Note: the PDK is modified. The flow below ran on IHP SG13G2 with a modified .lib file, in which the cells' delays, pin capacitances and power were randomly rescaled. The results are therefore not those of the original IHP SG13G2. The other PDK files (.lef, .gds, wire RC) are unchanged.

## config.mk

```make
export PLATFORM = ihp-sg13g2
export DESIGN_NAME = mem_port_arbiter
export DESIGN_NICKNAME = d
export VERILOG_FILES = /design/src/rtl/mem_port_arbiter.sv
export SDC_FILE = /design/constraint.sdc
export NUM_CORES = 1
export LEC_CHECK = 0
export BUFFER_PORTS_ARGS = -buffer_cell sg13g2_buf_2
export CELL_PAD_IN_SITES_DETAIL_PLACEMENT = 1
export CELL_PAD_IN_SITES_GLOBAL_PLACEMENT = 2
export CORE_MARGIN = 20
export CORE_UTILIZATION = 19
export CTS_BUF_LIST = sg13g2_buf_4 sg13g2_buf_8
export CTS_CLUSTER_DIAMETER = 200
export DETAILED_ROUTE_END_ITERATION = 10
export GPL_TIMING_DRIVEN = 0
export LIB_FILES = /design/modified/sg13g2_stdcell_typ_1p20V_25C.lib
export PLACE_DENSITY = 0.87
export SYNTH_ARGS = -nofsm -noshare
export SYNTH_HDL_FRONTEND = slang
export SYNTH_SLANG_ARGS = --single-unit
```

## constraint.sdc

```tcl
create_clock -name clk -period 0.8 [get_ports clk]
set_clock_uncertainty 0.05 [all_clocks]
set_input_delay 0 -clock clk [delete_from_list [all_inputs] [get_ports clk]]
set_output_delay 0 -clock clk [all_outputs]
set_load 0.005 [all_outputs]
```

## src/rtl/mem_port_arbiter.sv

```systemverilog
// Two-requester arbiter (core / loader) in front of the single-port system mem.
// Optional MEM_ARB_ROUND_ROBIN_EN: IDLE tie-break alternates instead of favouring the loader.
module mem_port_arbiter #(
  parameter int ADDR_W    = 16,
  parameter int DATA_W    = 8,
  parameter int MAX_BURST = 8
) (
  input  logic              clk,
  input  logic              reset_n,
  input  logic              core_req,
  input  logic              core_we,
  input  logic [ADDR_W-1:0] core_addr,
  input  logic [DATA_W-1:0] core_din,
  output logic              core_gnt,
  output logic              core_rvalid,
  output logic              core_stall,
  input  logic              load_req,
  input  logic              load_we,
  input  logic [ADDR_W-1:0] load_addr,
  input  logic [DATA_W-1:0] load_din,
  output logic              load_gnt,
  output logic              load_rvalid,
  output logic [DATA_W-1:0] rdata,
  output logic [ADDR_W-1:0] mem_addr,
  output logic [DATA_W-1:0] mem_din,
  output logic              mem_we,
  input  logic [DATA_W-1:0] mem_dout
);

  typedef enum logic [1:0] {IDLE, CORE, LOAD} state_t;

  localparam int CNT_W = (MAX_BURST > 1) ? $clog2(MAX_BURST) : 1;
  localparam logic [CNT_W-1:0] LAST_ACCESS = CNT_W'(MAX_BURST - 1);

  state_t           state;
  logic [CNT_W-1:0] burst_cnt;
  logic             core_acc;
  logic             load_acc;
  logic             tie_to_load;

  assign core_gnt   = (state == CORE);
  assign load_gnt   = (state == LOAD);
  assign core_acc   = core_gnt & core_req;
  assign load_acc   = load_gnt & load_req;
  assign core_stall = core_req & ~core_gnt;
  assign mem_we     = (core_acc & core_we) | (load_acc & load_we);
  assign rdata      = mem_dout;

  always_comb begin
    mem_addr = '0;
    mem_din  = '0;
    if (core_gnt) begin
      mem_addr = core_addr;
      mem_din  = core_din;
    end else if (load_gnt) begin
      mem_addr = load_addr;
      mem_din  = load_din;
    end
  end

`ifdef MEM_ARB_ROUND_ROBIN_EN
  // Tracks the most recent owner; IDLE is always preceded by an owner cycle, so this is current at tie time.
  logic last_load;

  always_ff @(posedge clk or negedge reset_n) begin
    if (!reset_n)
      last_load <= 1'b1;
    else if (state != IDLE)
      last_load <= (state == LOAD);
  end

  assign tie_to_load = ~last_load;
`else
  assign tie_to_load = 1'b1;
`endif

  always_ff @(posedge clk or negedge reset_n) begin
    if (!reset_n) begin
      state       <= IDLE;
      burst_cnt   <= '0;
      core_rvalid <= 1'b0;
      load_rvalid <= 1'b0;
    end else begin
      core_rvalid <= core_acc & ~core_we;
      load_rvalid <= load_acc & ~load_we;
      case (state)
        IDLE: begin
          burst_cnt <= '0;
          if (core_req && load_req)
            state <= tie_to_load ? LOAD : CORE;
          else if (load_req)
            state <= LOAD;
          else if (core_req)
            state <= CORE;
        end
        CORE: begin
          if (!core_req) begin
            burst_cnt <= '0;
            state     <= load_req ? LOAD : IDLE;
          end else if (load_req && burst_cnt == LAST_ACCESS) begin
            burst_cnt <= '0;
            state     <= LOAD;
          end else if (burst_cnt != LAST_ACCESS) begin
            burst_cnt <= burst_cnt + 1'b1;
          end
        end
        LOAD: begin
          if (!load_req) begin
            burst_cnt <= '0;
            state     <= core_req ? CORE : IDLE;
          end else if (core_req && burst_cnt == LAST_ACCESS) begin
            burst_cnt <= '0;
            state     <= CORE;
          end else if (burst_cnt != LAST_ACCESS) begin
            burst_cnt <= burst_cnt + 1'b1;
          end
        end
        default: state <= IDLE;
      endcase
    end
  end

endmodule
```

## ihp-sg13g2_excerpts/config.mk

```make
# Some lines of ihp-sg13g2/config.mk
# The design's config.mk overrides what is set with ?=.
export DONT_USE_CELLS += \
sg13g2_lgcp_1 \
sg13g2_sighold \
sg13g2_slgcp_1 \
sg13g2_dfrbp_2
export IO_PLACER_V ?= Metal2
export IO_PLACER_H ?= Metal3
export MIN_ROUTING_LAYER    ?= Metal2
export MAX_ROUTING_LAYER    ?= Metal5
```

## ihp-sg13g2_excerpts/tech.lef

```lef
# Some lines of ihp-sg13g2/lef/sg13g2_tech.lef
LAYER Metal1
  TYPE ROUTING ;
  DIRECTION HORIZONTAL ;
  PITCH 0.42 ;
  WIDTH 0.16 ;
END Metal1
LAYER Metal2
  TYPE ROUTING ;
  DIRECTION VERTICAL ;
  PITCH 0.48 ;
  WIDTH 0.20 ;
END Metal2
LAYER Metal3
  TYPE ROUTING ;
  DIRECTION HORIZONTAL ;
  PITCH 0.42 ;
  WIDTH 0.20 ;
END Metal3
LAYER Metal4
  TYPE ROUTING ;
  DIRECTION VERTICAL ;
  PITCH 0.48 ;
  WIDTH 0.20 ;
END Metal4
LAYER Metal5
  TYPE ROUTING ;
  DIRECTION HORIZONTAL ;
  PITCH 0.42 ;
  WIDTH 0.20 ;
END Metal5
# Some lines of ihp-sg13g2/lef/sg13g2_stdcell.lef
SITE CoreSite
  CLASS CORE ;
  SIZE 0.48 BY 3.78 ;
END CoreSite
```

## ihp-sg13g2_excerpts/setRC.tcl

```tcl
# Some lines of ihp-sg13g2/setRC.tcl
# Resistance in kohm and capacitance in pF, per um of wire. Final timing uses extracted values instead.
set_layer_rc -layer Metal2 -resistance 2.53519E-03 -capacitance 1.69121E-04
set_layer_rc -layer Metal3 -resistance 1.54329E-03 -capacitance 1.82832E-04
set_layer_rc -layer Metal4 -resistance 6.31424E-04 -capacitance 1.66454E-04
set_layer_rc -layer Metal5 -resistance 6.84051E-04 -capacitance 8.57431E-05
set_wire_rc -signal -resistance 2.07259E-03 -capacitance 1.73072E-04
set_wire_rc -clock -resistance 2.48603E-03 -capacitance 1.44812E-04
```

## ihp-sg13g2_excerpts/modified/cells.lib

```liberty
/* modified .lib: these are not the original PDK's values */
/* Excerpt of the modified library that the flow read. It holds, for a selection of cell families,
   the type with the most instances after synthesis of the first run. It also covers part of the
   worst setup path after synthesis of the first run. Delay tables are given for some arcs of that
   path, cut to the rows and columns near its slews and loads. Of an arc's conditions, only those
   that set its delay on the path are kept. The other tables are samples, cut to their first index
   points. Other cells, attributes and tables are omitted. */
/* /design/modified/sg13g2_stdcell_typ_1p20V_25C.lib (modified) */
library (sg13g2_stdcell_typ_1p20V_25C) {
  delay_model : table_lookup;
  capacitive_load_unit (1,pf);
  leakage_power_unit : "1pW";
  time_unit : "1ns";
  voltage_unit : "1V";
  input_threshold_pct_fall : 50;
  input_threshold_pct_rise : 50;
  nom_voltage : 1.2;
  output_threshold_pct_fall : 50;
  output_threshold_pct_rise : 50;
  slew_lower_threshold_pct_fall : 20;
  slew_lower_threshold_pct_rise : 20;
  slew_upper_threshold_pct_fall : 80;
  slew_upper_threshold_pct_rise : 80;
  power_lut_template (POWER_7x7ds1) {
    variable_1 : input_transition_time;
    variable_2 : total_output_net_capacitance;
  }
  lu_table_template (TIMING_DELAY_7x7ds1) {
    variable_1 : input_net_transition;
    variable_2 : total_output_net_capacitance;
  }
  power_lut_template (passive_POWER_7x1ds1) {
    variable_1 : input_transition_time;
  }
  cell (sg13g2_a21oi_2) {
    area : 14.5152;
    pin (Y) {
      direction : "output";
      function : "!((A1*A2)+B1)";
      timing () {
        related_pin : "A2";
        timing_sense : negative_unate;
        timing_type : combinational;
        cell_fall (TIMING_DELAY_7x7ds1) {
          index_1 ("0.0186, 0.0966, 0.174");
          index_2 ("0.001, 0.0468");
          values ( \
            "0.0342091, 0.115857", \
            "0.0577084, 0.147262", \
            "0.0727747, 0.174367" \
          );
        }
      }
    }
    pin (A1) {
      direction : "input";
      capacitance : 0.00465043;
      rise_capacitance : 0.00460649;
      fall_capacitance : 0.00469437;
    }
    pin (A2) {
      direction : "input";
      capacitance : 0.00486422;
      rise_capacitance : 0.00493709;
      fall_capacitance : 0.00479136;
    }
    pin (B1) {
      direction : "input";
      capacitance : 0.00451209;
      rise_capacitance : 0.00462532;
      fall_capacitance : 0.00439885;
    }
  }
  cell (sg13g2_a221oi_1) {
    area : 14.5152;
    pin (Y) {
      direction : "output";
      function : "!((A1*A2)+(B1*B2)+C1)";
      timing () {
        related_pin : "B2";
        timing_sense : negative_unate;
        timing_type : combinational;
        when : "(A1 * !A2 * B1 * !C1)";
        cell_rise (TIMING_DELAY_7x7ds1) {
          index_1 ("0.0186, 0.0966, 0.174");
          index_2 ("0.001, 0.0234");
          values ( \
            "0.0901622, 0.257796", \
            "0.114464, 0.283576", \
            "0.132291, 0.306046" \
          );
        }
      }
    }
    pin (A1) {
      direction : "input";
      capacitance : 0.00237324;
      rise_capacitance : 0.002353;
      fall_capacitance : 0.00239348;
    }
    pin (A2) {
      direction : "input";
      capacitance : 0.00240198;
      rise_capacitance : 0.00244061;
      fall_capacitance : 0.00236335;
    }
    pin (B1) {
      direction : "input";
      capacitance : 0.00233962;
      rise_capacitance : 0.00233297;
      fall_capacitance : 0.00234628;
    }
    pin (B2) {
      direction : "input";
      capacitance : 0.00241647;
      rise_capacitance : 0.0024682;
      fall_capacitance : 0.00236475;
    }
    pin (C1) {
      direction : "input";
      capacitance : 0.00228472;
      rise_capacitance : 0.0023467;
      fall_capacitance : 0.00222274;
    }
  }
  cell (sg13g2_a22oi_1) {
    area : 10.8486;
    cell_leakage_power : 118.035;
    pin (Y) {
      direction : "output";
      function : "!((A1*A2)+(B1*B2))";
      internal_power () {
        related_pin : "B2";
        rise_power (POWER_7x7ds1) {
          index_1 ("0.0186, 0.0966");
          index_2 ("0.001, 0.0234");
          values ( \
            "0.00360572, 0.0039462", \
            "0.00323674, 0.00363113" \
          );
        }
      }
    }
    pin (A1) {
      direction : "input";
      capacitance : 0.00248289;
      rise_capacitance : 0.00246446;
      fall_capacitance : 0.00250132;
    }
    pin (A2) {
      direction : "input";
      capacitance : 0.00247655;
      rise_capacitance : 0.00251765;
      fall_capacitance : 0.00243546;
    }
    pin (B1) {
      direction : "input";
      capacitance : 0.0024303;
      rise_capacitance : 0.00254004;
      fall_capacitance : 0.00232056;
    }
    pin (B2) {
      direction : "input";
      capacitance : 0.00241231;
      rise_capacitance : 0.00246303;
      fall_capacitance : 0.0023616;
    }
  }
  cell (sg13g2_and2_1) {
    area : 9.072;
    cell_leakage_power : 198.158;
    pin (X) {
      direction : "output";
      function : "(A*B)";
      timing () {
        related_pin : "B";
        timing_sense : positive_unate;
        timing_type : combinational;
        cell_rise (TIMING_DELAY_7x7ds1) {
          index_1 ("0.0186, 0.0966");
          index_2 ("0.001, 0.0234");
          values ( \
            "0.0531483, 0.10478", \
            "0.0763365, 0.128561" \
          );
        }
      }
    }
    pin (A) {
      direction : "input";
      capacitance : 0.00221203;
      rise_capacitance : 0.0022136;
      fall_capacitance : 0.00221044;
    }
    pin (B) {
      direction : "input";
      capacitance : 0.00220642;
      rise_capacitance : 0.00225286;
      fall_capacitance : 0.00215998;
    }
  }
  cell (sg13g2_buf_1) {
    area : 7.2576;
    cell_leakage_power : 152.237;
    pin (X) {
      direction : "output";
      function : "A";
    }
    pin (A) {
      direction : "input";
      capacitance : 0.00169754;
      rise_capacitance : 0.00171955;
      fall_capacitance : 0.00167554;
    }
  }
  cell (sg13g2_buf_16) {
    area : 45.36;
    pin (X) {
      direction : "output";
      function : "A";
      timing () {
        related_pin : "A";
        timing_sense : positive_unate;
        timing_type : combinational;
        cell_rise (TIMING_DELAY_7x7ds1) {
          index_1 ("0.0186, 0.0966");
          index_2 ("0.001, 0.3744, 0.624");
          values ( \
            "0.031343, 0.0727675, 0.0974417", \
            "0.0524216, 0.0945146, 0.119137" \
          );
        }
      }
    }
    pin (A) {
      direction : "input";
      capacitance : 0.0127874;
      rise_capacitance : 0.0130018;
      fall_capacitance : 0.012573;
    }
  }
  cell (sg13g2_dfrbpq_1) {
    area : 48.9888;
    cell_leakage_power : 423.728;
    pin (Q) {
      direction : "output";
      function : "IQ";
      timing () {
        related_pin : "CLK";
        timing_sense : non_unate;
        timing_type : rising_edge;
        cell_rise (TIMING_DELAY_7x7ds1) {
          index_1 ("0.0186, 0.0966, 0.174");
          index_2 ("0.001, 0.0234");
          values ( \
            "0.107855, 0.152874", \
            "0.133779, 0.179194", \
            "0.151491, 0.196822" \
          );
        }
      }
    }
    pin (CLK) {
      direction : "input";
      capacitance : 0.00252041;
      rise_capacitance : 0.00270211;
      fall_capacitance : 0.00230842;
      internal_power () {
        rise_power (passive_POWER_7x1ds1) {
          index_1 ("0.0186, 0.0966");
          values ( \
            "0.0152446, 0.0147115" \
          );
        }
      }
    }
    pin (D) {
      direction : "input";
      capacitance : 0.00129185;
      rise_capacitance : 0.00128267;
      fall_capacitance : 0.00130105;
    }
    pin (RESET_B) {
      direction : "input";
      capacitance : 0.00462886;
      rise_capacitance : 0.0046379;
      fall_capacitance : 0.00462133;
    }
    ff (IQ,IQN) {
      clear : "RESET_B'";
      clocked_on : "CLK";
      next_state : "D";
    }
  }
  cell (sg13g2_inv_1) {
    area : 5.4432;
    cell_leakage_power : 64.2633;
    pin (Y) {
      direction : "output";
      function : "!(A)";
      timing () {
        related_pin : "A";
        timing_sense : negative_unate;
        timing_type : combinational;
        cell_rise (TIMING_DELAY_7x7ds1) {
          index_1 ("0.0186, 0.0966");
          index_2 ("0.001, 0.0234, 0.039");
          values ( \
            "0.01748, 0.0721624, 0.108916", \
            "0.0338584, 0.108272, 0.146491" \
          );
        }
      }
      internal_power () {
        related_pin : "A";
        rise_power (POWER_7x7ds1) {
          index_1 ("0.0186, 0.0966");
          index_2 ("0.001, 0.0234");
          values ( \
            "0.00141208, 0.00181585", \
            "0.00141167, 0.00159109" \
          );
        }
      }
    }
    pin (A) {
      direction : "input";
      capacitance : 0.00229396;
      rise_capacitance : 0.00233536;
      fall_capacitance : 0.00225257;
    }
  }
  cell (sg13g2_nand3_1) {
    area : 9.072;
    cell_leakage_power : 154.317;
    pin (Y) {
      direction : "output";
      function : "!(A*B*C)";
      timing () {
        related_pin : "A";
        timing_sense : negative_unate;
        timing_type : combinational;
        cell_rise (TIMING_DELAY_7x7ds1) {
          index_1 ("0.0186, 0.0966, 0.174");
          index_2 ("0.001, 0.0234");
          values ( \
            "0.0156273, 0.0545262", \
            "0.0300695, 0.0807445", \
            "0.0372359, 0.101579" \
          );
        }
      }
    }
    pin (A) {
      direction : "input";
      capacitance : 0.00215983;
      rise_capacitance : 0.0021868;
      fall_capacitance : 0.00213285;
    }
    pin (B) {
      direction : "input";
      capacitance : 0.00225712;
      rise_capacitance : 0.00233618;
      fall_capacitance : 0.00217805;
    }
    pin (C) {
      direction : "input";
      capacitance : 0.00223438;
      rise_capacitance : 0.00232519;
      fall_capacitance : 0.00214357;
    }
  }
  cell (sg13g2_nor2b_1) {
    area : 9.072;
    cell_leakage_power : 207.11;
    pin (Y) {
      direction : "output";
      function : "!(A+!B_N)";
      timing () {
        related_pin : "A";
        timing_sense : negative_unate;
        timing_type : combinational;
        cell_rise (TIMING_DELAY_7x7ds1) {
          index_1 ("0.0186, 0.0966");
          index_2 ("0.001, 0.0234");
          values ( \
            "0.0307301, 0.146237", \
            "0.0506811, 0.176923" \
          );
        }
      }
    }
    pin (A) {
      direction : "input";
      capacitance : 0.00236802;
      rise_capacitance : 0.00242788;
      fall_capacitance : 0.00230816;
    }
    pin (B_N) {
      direction : "input";
      capacitance : 0.0018354;
      rise_capacitance : 0.00185987;
      fall_capacitance : 0.00181095;
    }
  }
  cell (sg13g2_o21ai_1) {
    area : 9.072;
    cell_leakage_power : 168.431;
    pin (Y) {
      direction : "output";
      function : "!((A1+A2)*B1)";
      timing () {
        related_pin : "A1";
        timing_sense : negative_unate;
        timing_type : combinational;
        cell_rise (TIMING_DELAY_7x7ds1) {
          index_1 ("0.0186, 0.0966");
          index_2 ("0.001, 0.0234, 0.039");
          values ( \
            "0.051468, 0.172193, 0.254858", \
            "0.0734182, 0.197145, 0.280027" \
          );
        }
      }
    }
    pin (A1) {
      direction : "input";
      capacitance : 0.00249495;
      rise_capacitance : 0.00256349;
      fall_capacitance : 0.0024264;
    }
    pin (A2) {
      direction : "input";
      capacitance : 0.00247204;
      rise_capacitance : 0.00261038;
      fall_capacitance : 0.00233371;
    }
    pin (B1) {
      direction : "input";
      capacitance : 0.00237513;
      rise_capacitance : 0.00244172;
      fall_capacitance : 0.00230853;
    }
  }
  cell (sg13g2_or2_1) {
    area : 9.072;
    cell_leakage_power : 188.428;
    pin (X) {
      direction : "output";
      function : "(A+B)";
      timing () {
        related_pin : "A";
        timing_sense : positive_unate;
        timing_type : combinational;
        cell_rise (TIMING_DELAY_7x7ds1) {
          index_1 ("0.0186, 0.0966, 0.174");
          index_2 ("0.001, 0.0234");
          values ( \
            "0.028747, 0.0623939", \
            "0.0477005, 0.0816143", \
            "0.0599235, 0.0942806" \
          );
        }
      }
    }
    pin (A) {
      direction : "input";
      capacitance : 0.00182687;
      rise_capacitance : 0.00181988;
      fall_capacitance : 0.00183386;
    }
    pin (B) {
      direction : "input";
      capacitance : 0.00169987;
      rise_capacitance : 0.00173823;
      fall_capacitance : 0.0016615;
    }
  }
}
```

Results with the modified .lib:
The excerpt's cells in the synthesized netlist of the first run
{"cell": "inv_1", "count": 25, "total_area_um2": 136.1}
{"cell": "a22oi_1", "count": 24, "total_area_um2": 260.4}
{"cell": "buf_1", "count": 8, "total_area_um2": 58.1}
{"cell": "dfrbpq_1", "count": 7, "total_area_um2": 342.9}
{"cell": "and2_1", "count": 6, "total_area_um2": 54.4}
{"cell": "buf_16", "count": 5, "total_area_um2": 226.8}
{"cell": "nand3_1", "count": 4, "total_area_um2": 36.3}
{"cell": "nor2b_1", "count": 3, "total_area_um2": 27.2}
{"cell": "a221oi_1", "count": 2, "total_area_um2": 29.0}
{"cell": "o21ai_1", "count": 2, "total_area_um2": 18.1}
{"cell": "a21oi_2", "count": 1, "total_area_um2": 14.5}
{"cell": "or2_1", "count": 1, "total_area_um2": 9.1}
{"cell": "types not in the excerpt (9)", "count": 21, "total_area_um2": 257.6}
{"cell": "total", "count": 109, "total_area_um2": 1470.6}

Worst setup path after synthesis of the first run, arc by arc
No wires, ideal clock.
{"block": "synth_launch", "path_kind": "reg2reg", "launch_clk_at_ns": 0.0000}
{"cell": "dfrbpq_1", "pins": "CLK->Q", "edges": "rise->rise", "input_transition_ns": 0.0000, "load_pF": 0.0130, "cell_delay_ns": 0.1257}
{"cell": "buf_16", "pins": "A->X", "edges": "rise->rise", "input_transition_ns": 0.0436, "load_pF": 0.0242, "cell_delay_ns": 0.0407}
{"cell": "and2_1", "pins": "B->X", "edges": "rise->rise", "input_transition_ns": 0.0119, "load_pF": 0.0074, "cell_delay_ns": 0.0658}
{"cell": "a21oi_2", "pins": "A2->Y", "edges": "rise->fall", "input_transition_ns": 0.0324, "load_pF": 0.0024, "cell_delay_ns": 0.0408}
{"cell": "a221oi_1", "pins": "B2->Y", "edges": "fall->rise", "input_transition_ns": 0.0242, "load_pF": 0.0013, "cell_delay_ns": 0.0940}
{"block": "synth_path_end", "t_arrival_ns": 0.3671, "t_required_ns": 0.6583, "path_slack_ns": 0.2912}

Results with the modified .lib:
==> results of run 1 <==
==> repair_timing <==
action	CTS	global route
endpoints found under the setup margin	24	15
hold buffers	3	0
gates cloned	0	0
endpoints found under the hold margin	3	0
gates resized for setup	10	10
pin swaps	0	1
==> logic make-up (layout without fill, tap and decap cells) <==
family,after synthesis,count (layout),share of synthesized area [%]
AO/OA/AOI/OAI,32,32,23.8
AND/OR/NAND/NOR,29,29,19.5
buffers and inverters,41,147,33.4
flip-flops,7,7,23.3
==> state kept, by name, indices dropped and copies added (netlist names) <==
register	count
burst_cnt	3
state	2
core_rvalid	1
load_rvalid	1
==> cell usage after synthesis <==
library cell and instances:
inv_1 25, a22oi_1 24, buf_1 8, dfrbpq_1 7, and2_1 6, buf_16 5
nand3_1 4, a21oi_1 3, buf_8 3, nand2_1 3, nand2b_1 3, nor2b_1 3
a221oi_1 2, and4_1 2, nand3b_1 2, nand4_1 2, nor2b_2 2, o21ai_1 2
a21oi_2 1, nor3_1 1, or2_1 1
==> through the flow <==
step	setup TNS, ns	instances	cell area, um2	total power (W)	utilization [%]
2_1_floorplan	0	109	1470	0.00100	-
3_3_place_gp	0	200	2300	0.00127	31.4
3_5_place_dp	-0.517	208	2360	0.00129	32.2
4_1_cts	0	215	2490	0.00161	34.1
5_1_grt	0	215	2540	0.00170	34.8
6_report	0	215	2540	0.00162	34.8
==> critical path, stage by stage, from the launching register on <==
cell and delay [ns]:
dfrbpq_2 0.13, buf_16 0.03, buf_4 0.05, nor2b_2 0.09, buf_8 0.04, buf_8 0.04
buf_16 0.03, buf_4 0.05, a22oi_1 0.06, inv_1 0.04, buf_2 0.04
==> final cells by class <==
| type | count | area (um2) | share of cell area [%] |
|---|---|---|---|
| clock buffers | 4 | 58.1 | 2.28 |
| inverters | 25 | 136 | 5.35 |
| plain buffers | 16 | 356 | 14.0 |
| repair buffers | 102 | 1010 | 39.7 |
| multi-input cells | 61 | 637 | 25.1 |
| flip-flops and latches | 7 | 347 | 13.6 |
==> worst min path at each step <==
stage / startpoint / to / depth (start not counted)
2_1_floorplan: mem_dout[0] / rdata[0] / 1
5_1_grt: reset_n / state[0] / 1
3_3_place_gp: mem_dout[1] / rdata[1] / 2
6_report: reset_n / state[0] / 1
3_5_place_dp: mem_dout[7] / rdata[7] / 2
4_1_cts: reset_n / state[0] / 1
==> where the power goes <==
group | internal [W] | total (W) | switching (W)
Clock | 0.000221 | 0.000292 | 0.0000699
Combinational | 0.000430 | 0.000618 | 0.000188
Sequential | 0.000703 | 0.000715 | 0.0000124
==> routing by layer <==
metal   vias to the layer above  part of all wire [%]
Metal5                        -                     0
Metal4                        0                  0.78
Metal3                       11                    41
Metal2                      444                    58
Metal1                      582                     -
==> run summary, run 1 <==
Die ar.: 0.0164 mm2
Kind of critical path: reg -> out
Grt Metal3 use: 6.88%
Fill count: 576
Total leakage power: 441 nW
Die boundary height: 128 um
Tap Count: 0
Post-synth top area cell: dfrbpq_1
F_max: 1350 MHz
CTS H-tree depth: 1
Final Max Tran Viols: 0
PortBufs: 91
Initial core utilization: 20.1%
Overall die width: 128 um
Slew HR: 96.4%
Syn Area/Cell: 13.5 um2
Dominant cells by area after synthesis: dfrbpq_1 (23%), a22oi_1 (18%), buf_16 (15%), inv_1 (9.3%), buf_8 (4.8%)
RSZ-0062 raised after global routing: no
Grt total ovfl: 0
Initial antenna violation count: 0
Worst Setup EP: mem_addr[2]
DRT iter0 DRCs: 30
WL Metal4: 45 um
Status: finished with violations
Placement Setup Slack: -0.0520 ns
Vias in the first global route: 1079
Final GP Congestion: 0.586
Layout cell share with drive strength beyond 1: 54.0%
Register area share after synthesis: 23.3%
First drt pass iteration count: 3
Worst-Margin Slew: 0.0914 ns
Critical Path Sink Type: output pin
DRC viols: 0
Worst Hold Class: in -> async
Crit-path max FO: 8
Post-Syn Area: 0.00147 mm2
# diodes: 0
TritonCTS clock tree: done
Core area: 0.00730 mm2
R2r startpoint: state[0]
Worst Setup SP: state[1]
GR Util Metal4: 0%
Routed wire length: 5.78 mm
RR Endpoint: core_rvalid
R2R Setup Slk: 0.13 ns
Yosys warnings: 1
Final hold violations: 1
Largest net degree at the start of global routing: 9
CTS Buffer Depth: 2
Worst setup SP type: register
Post-CTS Setup Bufs: 0
Std-Cell Rows: 22
Hold Slack: -0.000972 ns
Detail Route Antenna Nets: 0
Vias: 1037
DR vias/cell: 4.82
Post-Synthesis Cells: 109
Metal2 usage: 12.7%
DRT Metal2 WL: 3.34 mm
Metal3 Wirelength: 2.39 mm
Number of buffers created by CTS: 3
Critical Path AT: 0.69 ns
First-pass GRT wire length: 8.27 mm
Root Driver: buf_4
Final setup viols: 0
Min setup slack post-route: 0.0611 ns
Final worst path period share: 92.4%
Skew-Pair Late Insertion Delay: 0.08 ns
Yosys reg bits: 7
Library cells used by synthesis: 21
Clock transition at the registers of the reported paths: 0.02 ns
Worst VDD drop: 0.0106 V
Max-fanout violation count: 0
Synth top area share: 23.3%
Max-Cap Viols: 0
Clk sinks: 7
PD cells: 639 mW/mm2
Most frequent cells in the layout: buf_2 (91), inv_1 (25), a22oi_1 (24), buf_4 (10), buf_1 (8)
Area grow syn2layout: 72.7%
Final min period: 0.739 ns
Post-Syn Nets: 171
Most common cell after layout, fill and taps aside: buf_2
Post-detailed-route wirelength per cell: 26.9 um
NumNets Final: 278
GRT Overall Usage: 4.71%
I/O pin count: 100
WP data required: 0.75 ns
Worst R2R Path Depth: 8
GR peak layer: Metal2
Violated checks: negative hold slack
Hpwl dp: 5.17 mm
No activity file was read; power rests on OpenSTA's default activity.
==> run 2: changes to the inputs <==
--- a/config.mk
+++ b/config.mk
@@ -16,6 +16,7 @@
 export GPL_TIMING_DRIVEN = 0
 export LIB_FILES = /design/modified/sg13g2_stdcell_typ_1p20V_25C.lib
 export PLACE_DENSITY = 0.87
+export SETUP_SLACK_MARGIN = 0.2
 export SYNTH_ARGS = -nofsm -noshare
 export SYNTH_HDL_FRONTEND = slang
 export SYNTH_SLANG_ARGS = --single-unit
Results with the modified .lib:
==> run summary, run 2 (synthesized netlist as in run 1, its figures left out) <==
Total leakage power: 401 nW
GRT Overall Usage: 5.28%
Top layer in use: Metal4
Final hold violations: 0
I/O pin count: 100
RSZ-0062 raised after global routing: yes
Layout cell share with drive strength beyond 1: 54.4%
Routed wire length: 6.50 mm
Vias: 1178
Max-Cap Viols: 0
Final setup viols: 0
Crit-path max FO: 8
Final GP Congestion: 0.586
Status: completed
DRT iter0 DRCs: 33
Area grow syn2layout: 116%
R2R Setup Slk: 0.18 ns
Hpwl dp: 5.17 mm
Worst setup SP type: register
Root Driver: buf_4
DR vias/cell: 4.89
Tap Count: 0
Worst-Margin Slew: 0.0988 ns
RR Endpoint: burst_cnt[0]
Most common cell after layout, fill and taps aside: buf_2
CTS H-tree depth: 1
Clk sinks: 7
WP data required: 0.75 ns
Worst Hold Class: in -> async
Metal3 Wirelength: 2.57 mm
Die ar.: 0.0164 mm2
DRT Metal2 WL: 3.80 mm
Max reg flops: 3
Fill count: 536
Number of buffers created by CTS: 3
Skew-Pair Late Insertion Delay: 0.08 ns
Final worst path period share: 87.0%
NumNets Final: 304
Initial core utilization: 20.1%
Core area: 0.00730 mm2
Grt total ovfl: 0
First drt pass iteration count: 4
F_max: 1440 MHz
Worst R2R Path Depth: 7
R2r startpoint: state[0]
Most frequent cells in the layout: buf_2 (94), inv_1 (25), buf_1 (25), a22oi_1 (24), buf_16 (17)
Top flop regs: burst_cnt: 3 flops, state: 2 flops
Critical Path AT: 0.65 ns
Vias in the first global route: 1199
Worst VDD drop: 0.0108 V
Final core utilization: 43.5%
Clock transition at the registers of the reported paths: 0.02 ns
Slew HR: 96.1%
Post-detailed-route wirelength per cell: 27.0 um
First-pass GRT wire length: 9.28 mm
Final min period: 0.696 ns
Critical Path Sink Type: output pin
Detail Route Antenna Nets: 0
Die boundary height: 128 um
WL Metal4: 136 um
Overall die width: 128 um
Hold Slack: 0.00463 ns
DRC viols: 0
Max-fanout violation count: 0
CTS Buffer Depth: 2
PortBufs: 91
# diodes: 0
Largest net degree at the start of global routing: 9
Std-Cell Rows: 22
Initial antenna violation count: 0
Kind of critical path: reg -> out
Biggest register: burst_cnt
PD cells: 594 mW/mm2
Final Max Tran Viols: 0
TritonCTS clock tree: done
[run 2: changes by cell type in the layout (fill, tap and decap cells not counted), sizes merged]
cell / delta
buf: +26
[run 2: worst max path at each step]
stage / slack [ns] / endpoint / cells past startpoint / startpoint
floorplan: 0.29 / burst_cnt[0] / 4 / state[0]
global placement: 0.26 / burst_cnt[0] / 4 / state[1]
detailed placement: -0.05 / core_rvalid / 8 / state[0]
CTS: 0.1 / mem_addr[2] / 10 / state[0]
global route: 0.06 / mem_addr[2] / 10 / state[1]
finish: 0.10 / mem_addr[2] / 10 / state[1]
[run 2: report_power, final]
group          switching, W  internal, W
registers         0.0000137     0.000703
clock network     0.0000724     0.000221
logic              0.000227     0.000652
total              0.000313      0.00158
[run 2: timing repair]
item	in CTS	in global routing
setup buffers	20	6
gates resized for setup	41	17
setup endpoints to repair	33	34
endpoints found under the hold margin	3	0
hold buffers	3	0
pin swaps	29	17
[run 2: metrics by stage]
| step | power, W | instance area [um2] | setup slack (ns) | setup TNS [ns] | std cells |
|---|---|---|---|---|---|
| after global placement | 0.00127 | 2300 | 0.258 | 0 | 200 |
| after CTS | 0.00182 | 2990 | 0.0976 | 0 | 235 |
| after detailed placement | 0.00129 | 2360 | -0.0520 | -0.517 | 208 |
| after global routing | 0.00197 | 3180 | 0.0581 | 0 | 241 |
| final | 0.00189 | 3180 | 0.104 | 0 | 241 |
| after floorplan | 0.00100 | 1470 | 0.291 | 0 | 109 |
[run 2: area by class of cell]
cell class | instances | area, um2 | share of cell area [%]
timing repair buffer | 128 | 1590 | 50.2
multi-input combinational | 61 | 666 | 20.9
buffer | 16 | 377 | 11.9
sequential | 7 | 347 | 10.9
inverter | 25 | 136 | 4.28
clock buffer | 4 | 58.1 | 1.83
[run 2: routing by layer]
| layer | GRT usage, % | vias to the layer above |
|---|---|---|
| Metal2 | 14.8 | 520 |
| Metal3 | 7.24 | 23 |
| Metal1 | - | 635 |
| Metal4 | 0 | 0 |
| Metal5 | 0 | - |
[run 2: worst max-delay path, cell delays in order, from the launching register on]
cell	delay, ns
dfrbpq_2	0.13
buf_16	0.04
buf_16	0.03
nor2b_2	0.07
buf_8	0.04
buf_16	0.04
buf_16	0.04
buf_16	0.04
a22oi_1	0.06
inv_1	0.04
buf_2	0.04
==> run 3: changes to the inputs <==
--- a/config.mk
+++ b/config.mk
@@ -5,17 +5,18 @@
 export SDC_FILE = /design/constraint.sdc
 export NUM_CORES = 1
 export LEC_CHECK = 0
-export BUFFER_PORTS_ARGS = -buffer_cell sg13g2_buf_2
+export ABC_CLOCK_PERIOD_IN_PS = 800
 export CELL_PAD_IN_SITES_DETAIL_PLACEMENT = 1
 export CELL_PAD_IN_SITES_GLOBAL_PLACEMENT = 2
 export CORE_MARGIN = 20
-export CORE_UTILIZATION = 19
+export CORE_UTILIZATION = 32
 export CTS_BUF_LIST = sg13g2_buf_4 sg13g2_buf_8
 export CTS_CLUSTER_DIAMETER = 200
 export DETAILED_ROUTE_END_ITERATION = 10
+export DONT_BUFFER_PORTS = 1
 export GPL_TIMING_DRIVEN = 0
 export LIB_FILES = /design/modified/sg13g2_stdcell_typ_1p20V_25C.lib
-export PLACE_DENSITY = 0.87
+export PLACE_DENSITY = 0.86
 export SETUP_SLACK_MARGIN = 0.2
 export SYNTH_ARGS = -nofsm -noshare
 export SYNTH_HDL_FRONTEND = slang
Results with the modified .lib:
==> run summary, run 3 (synthesized netlist as in run 1, its figures left out) <==
Storage element area: 347 um2
Kind of critical path: reg -> reg
RSZ-0062 raised after global routing: yes
Multi-input gate area: 664 um2
Layout Cells excl Fill: 155
DRT iter0 DRCs: 52
Slew HR: 94.3%
Most common cell after layout, fill and taps aside: a22oi_1
Final GP Congestion: 0.659
Fill count: 277
CTS Buffer Depth: 2
Worst-Margin Slew: 0.142 ns
Crit-path slowest cell: a221oi_1
Area grow syn2layout: 68.7%
F_max: 1440 MHz
Worst Setup SP: state[1]
Detail Route Antenna Nets: 0
Layout cell share with drive strength beyond 1: 29.0%
Crit-path max FO: 6
Skew-Pair Late Insertion Delay: 0.08 ns
Initial antenna violation count: 0
Setup TNS: 0 ns
Clk sinks: 7
Biggest register: burst_cnt
Max-Cap Viols: 0
Crit path largest cell delay: 0.17 ns
Status: completed
NumNets Final: 218
Final core utilization: 57.5%
DRC viols: 0
Max-fanout violation count: 0
PD cells: 695 mW/mm2
Tap Count: 0
Vias in the first global route: 884
Most frequent cells in the layout: a22oi_1 (24), buf_1 (20), inv_1 (19), buf_16 (16), dlygate4sd3_1 (13)
Clock transition at the registers of the reported paths: 0.02 ns
DR vias/cell: 5.95
Overall die width: 108 um
Critical Path AT: 0.62 ns
Grt total ovfl: 0
Final setup viols: 0
Number of buffers created by CTS: 3
Final min period: 0.695 ns
Worst setup SP type: register
Total leakage power: 194 nW
Die ar.: 0.0116 mm2
Hpwl dp: 4.16 mm
Post-detailed-route wirelength per cell: 37.4 um
Worst VDD drop: 0.00449 V
CTS H-tree depth: 1
TritonCTS clock tree: done
PortBufs: 0
Routed wire length: 5.80 mm
Core area: 0.00432 mm2
Most used cell, CP: buf_16
Final Max Tran Viols: 0
WP data required: 0.73 ns
Root Driver: buf_4
Crit path buf inv count: 3
I/O pin count: 100
Initial core utilization: 34.1%
# diodes: 0
CP Cell Sequence: buf_16 -> buf_16 -> buf_16 -> nand2b_2 -> nand4_1 -> a221oi_1
Final worst path period share: 86.9%
Largest net degree at the start of global routing: 11
Vias: 923
First-pass GRT wire length: 7.34 mm
Placed Cells: 115
Top flop regs: burst_cnt: 3 flops, state: 2 flops
Max reg flops: 3
Die boundary height: 108 um
Final hold violations: 0
GRT Overall Usage: 6.08%
First drt pass iteration count: 4
Cell family with most CP delay: compound AO/OA/AOI/OAI gates
Critical Path Sink Type: register
R2r startpoint: state[1]
Worst hold path startpoint: core_req
Worst Hold Class: in -> reg
Std-Cell Rows: 17
==> run 3: area by class of cell <==
| cell class | instances | share of cell area (%) |
|---|---|---|
| Timing Repair Buffer | 42 | 35.8 |
| Multi-Input combinational cell | 61 | 26.8 |
| Buffer | 16 | 15.2 |
| Sequential cell | 7 | 14.0 |
| Inverter | 25 | 5.92 |
| Clock buffer | 4 | 2.34 |
==> run 3: path summary, 6_finish.rpt <==
kind	end	slack [ns]	depth (start not counted)
max in group asynchronous	load_rvalid	0.47	1
hold / removal	state[1]	0.008	2
hold reg to reg	burst_cnt[1]	0.19	2
setup reg to reg	burst_cnt[0]	0.10	6
setup / recovery	burst_cnt[0]	0.10	6
min in group asynchronous	burst_cnt[0]	0.21	1
==> run 3: power breakdown <==
| group | total, W | switching [W] | internal, W |
|---|---|---|---|
| sequential | 0.000718 | 0.0000154 | 0.000702 |
| clock | 0.000297 | 0.0000758 | 0.000222 |
| combinational | 0.000711 | 0.000199 | 0.000512 |
| total | 0.00173 | 0.000290 | 0.00144 |
==> run 3: metrics by stage <==
step                      cell area, um2  worst slack, ns  total power [W]  hold slack, ns
final                               2480            0.105          0.00173         0.00830
after global routing                2480           0.0322          0.00178          0.0170
after CTS                           2140            0.134          0.00157         0.00658
after detailed placement            1520          -0.0345          0.00107         -0.0140
after global placement              1470            0.269          0.00105         -0.0128
after floorplan                     1470            0.291          0.00100         -0.0201
==> run 3: worst register-to-register path, stage delays in order, from the launching register on <==
cell and delay, ns:
dfrbpq_2 0.13, buf_16 0.04, buf_16 0.03, buf_16 0.03, nand2b_2 0.05, nand4_1 0.09
a221oi_1 0.17
==> run 3: timing repair <==
| item | 4_1_cts | 5_1_grt |
|---|---|---|
| setup buffers | 13 | 8 |
| endpoints found under the hold margin | 20 | 0 |
| pin swaps | 27 | 23 |
| setup endpoints to repair | 34 | 31 |
| hold buffers | 13 | 0 |
| gates cloned | 0 | 0 |
| resized for setup | 32 | 34 |
==> run 3: metal layers <==
layer	GRT usage (%)	wire length, um	up-vias
Metal5	0	0	-
Metal4	0	97	0
Metal3	9.42	2720	22
Metal2	15.7	2980	438
Metal1	-	-	463
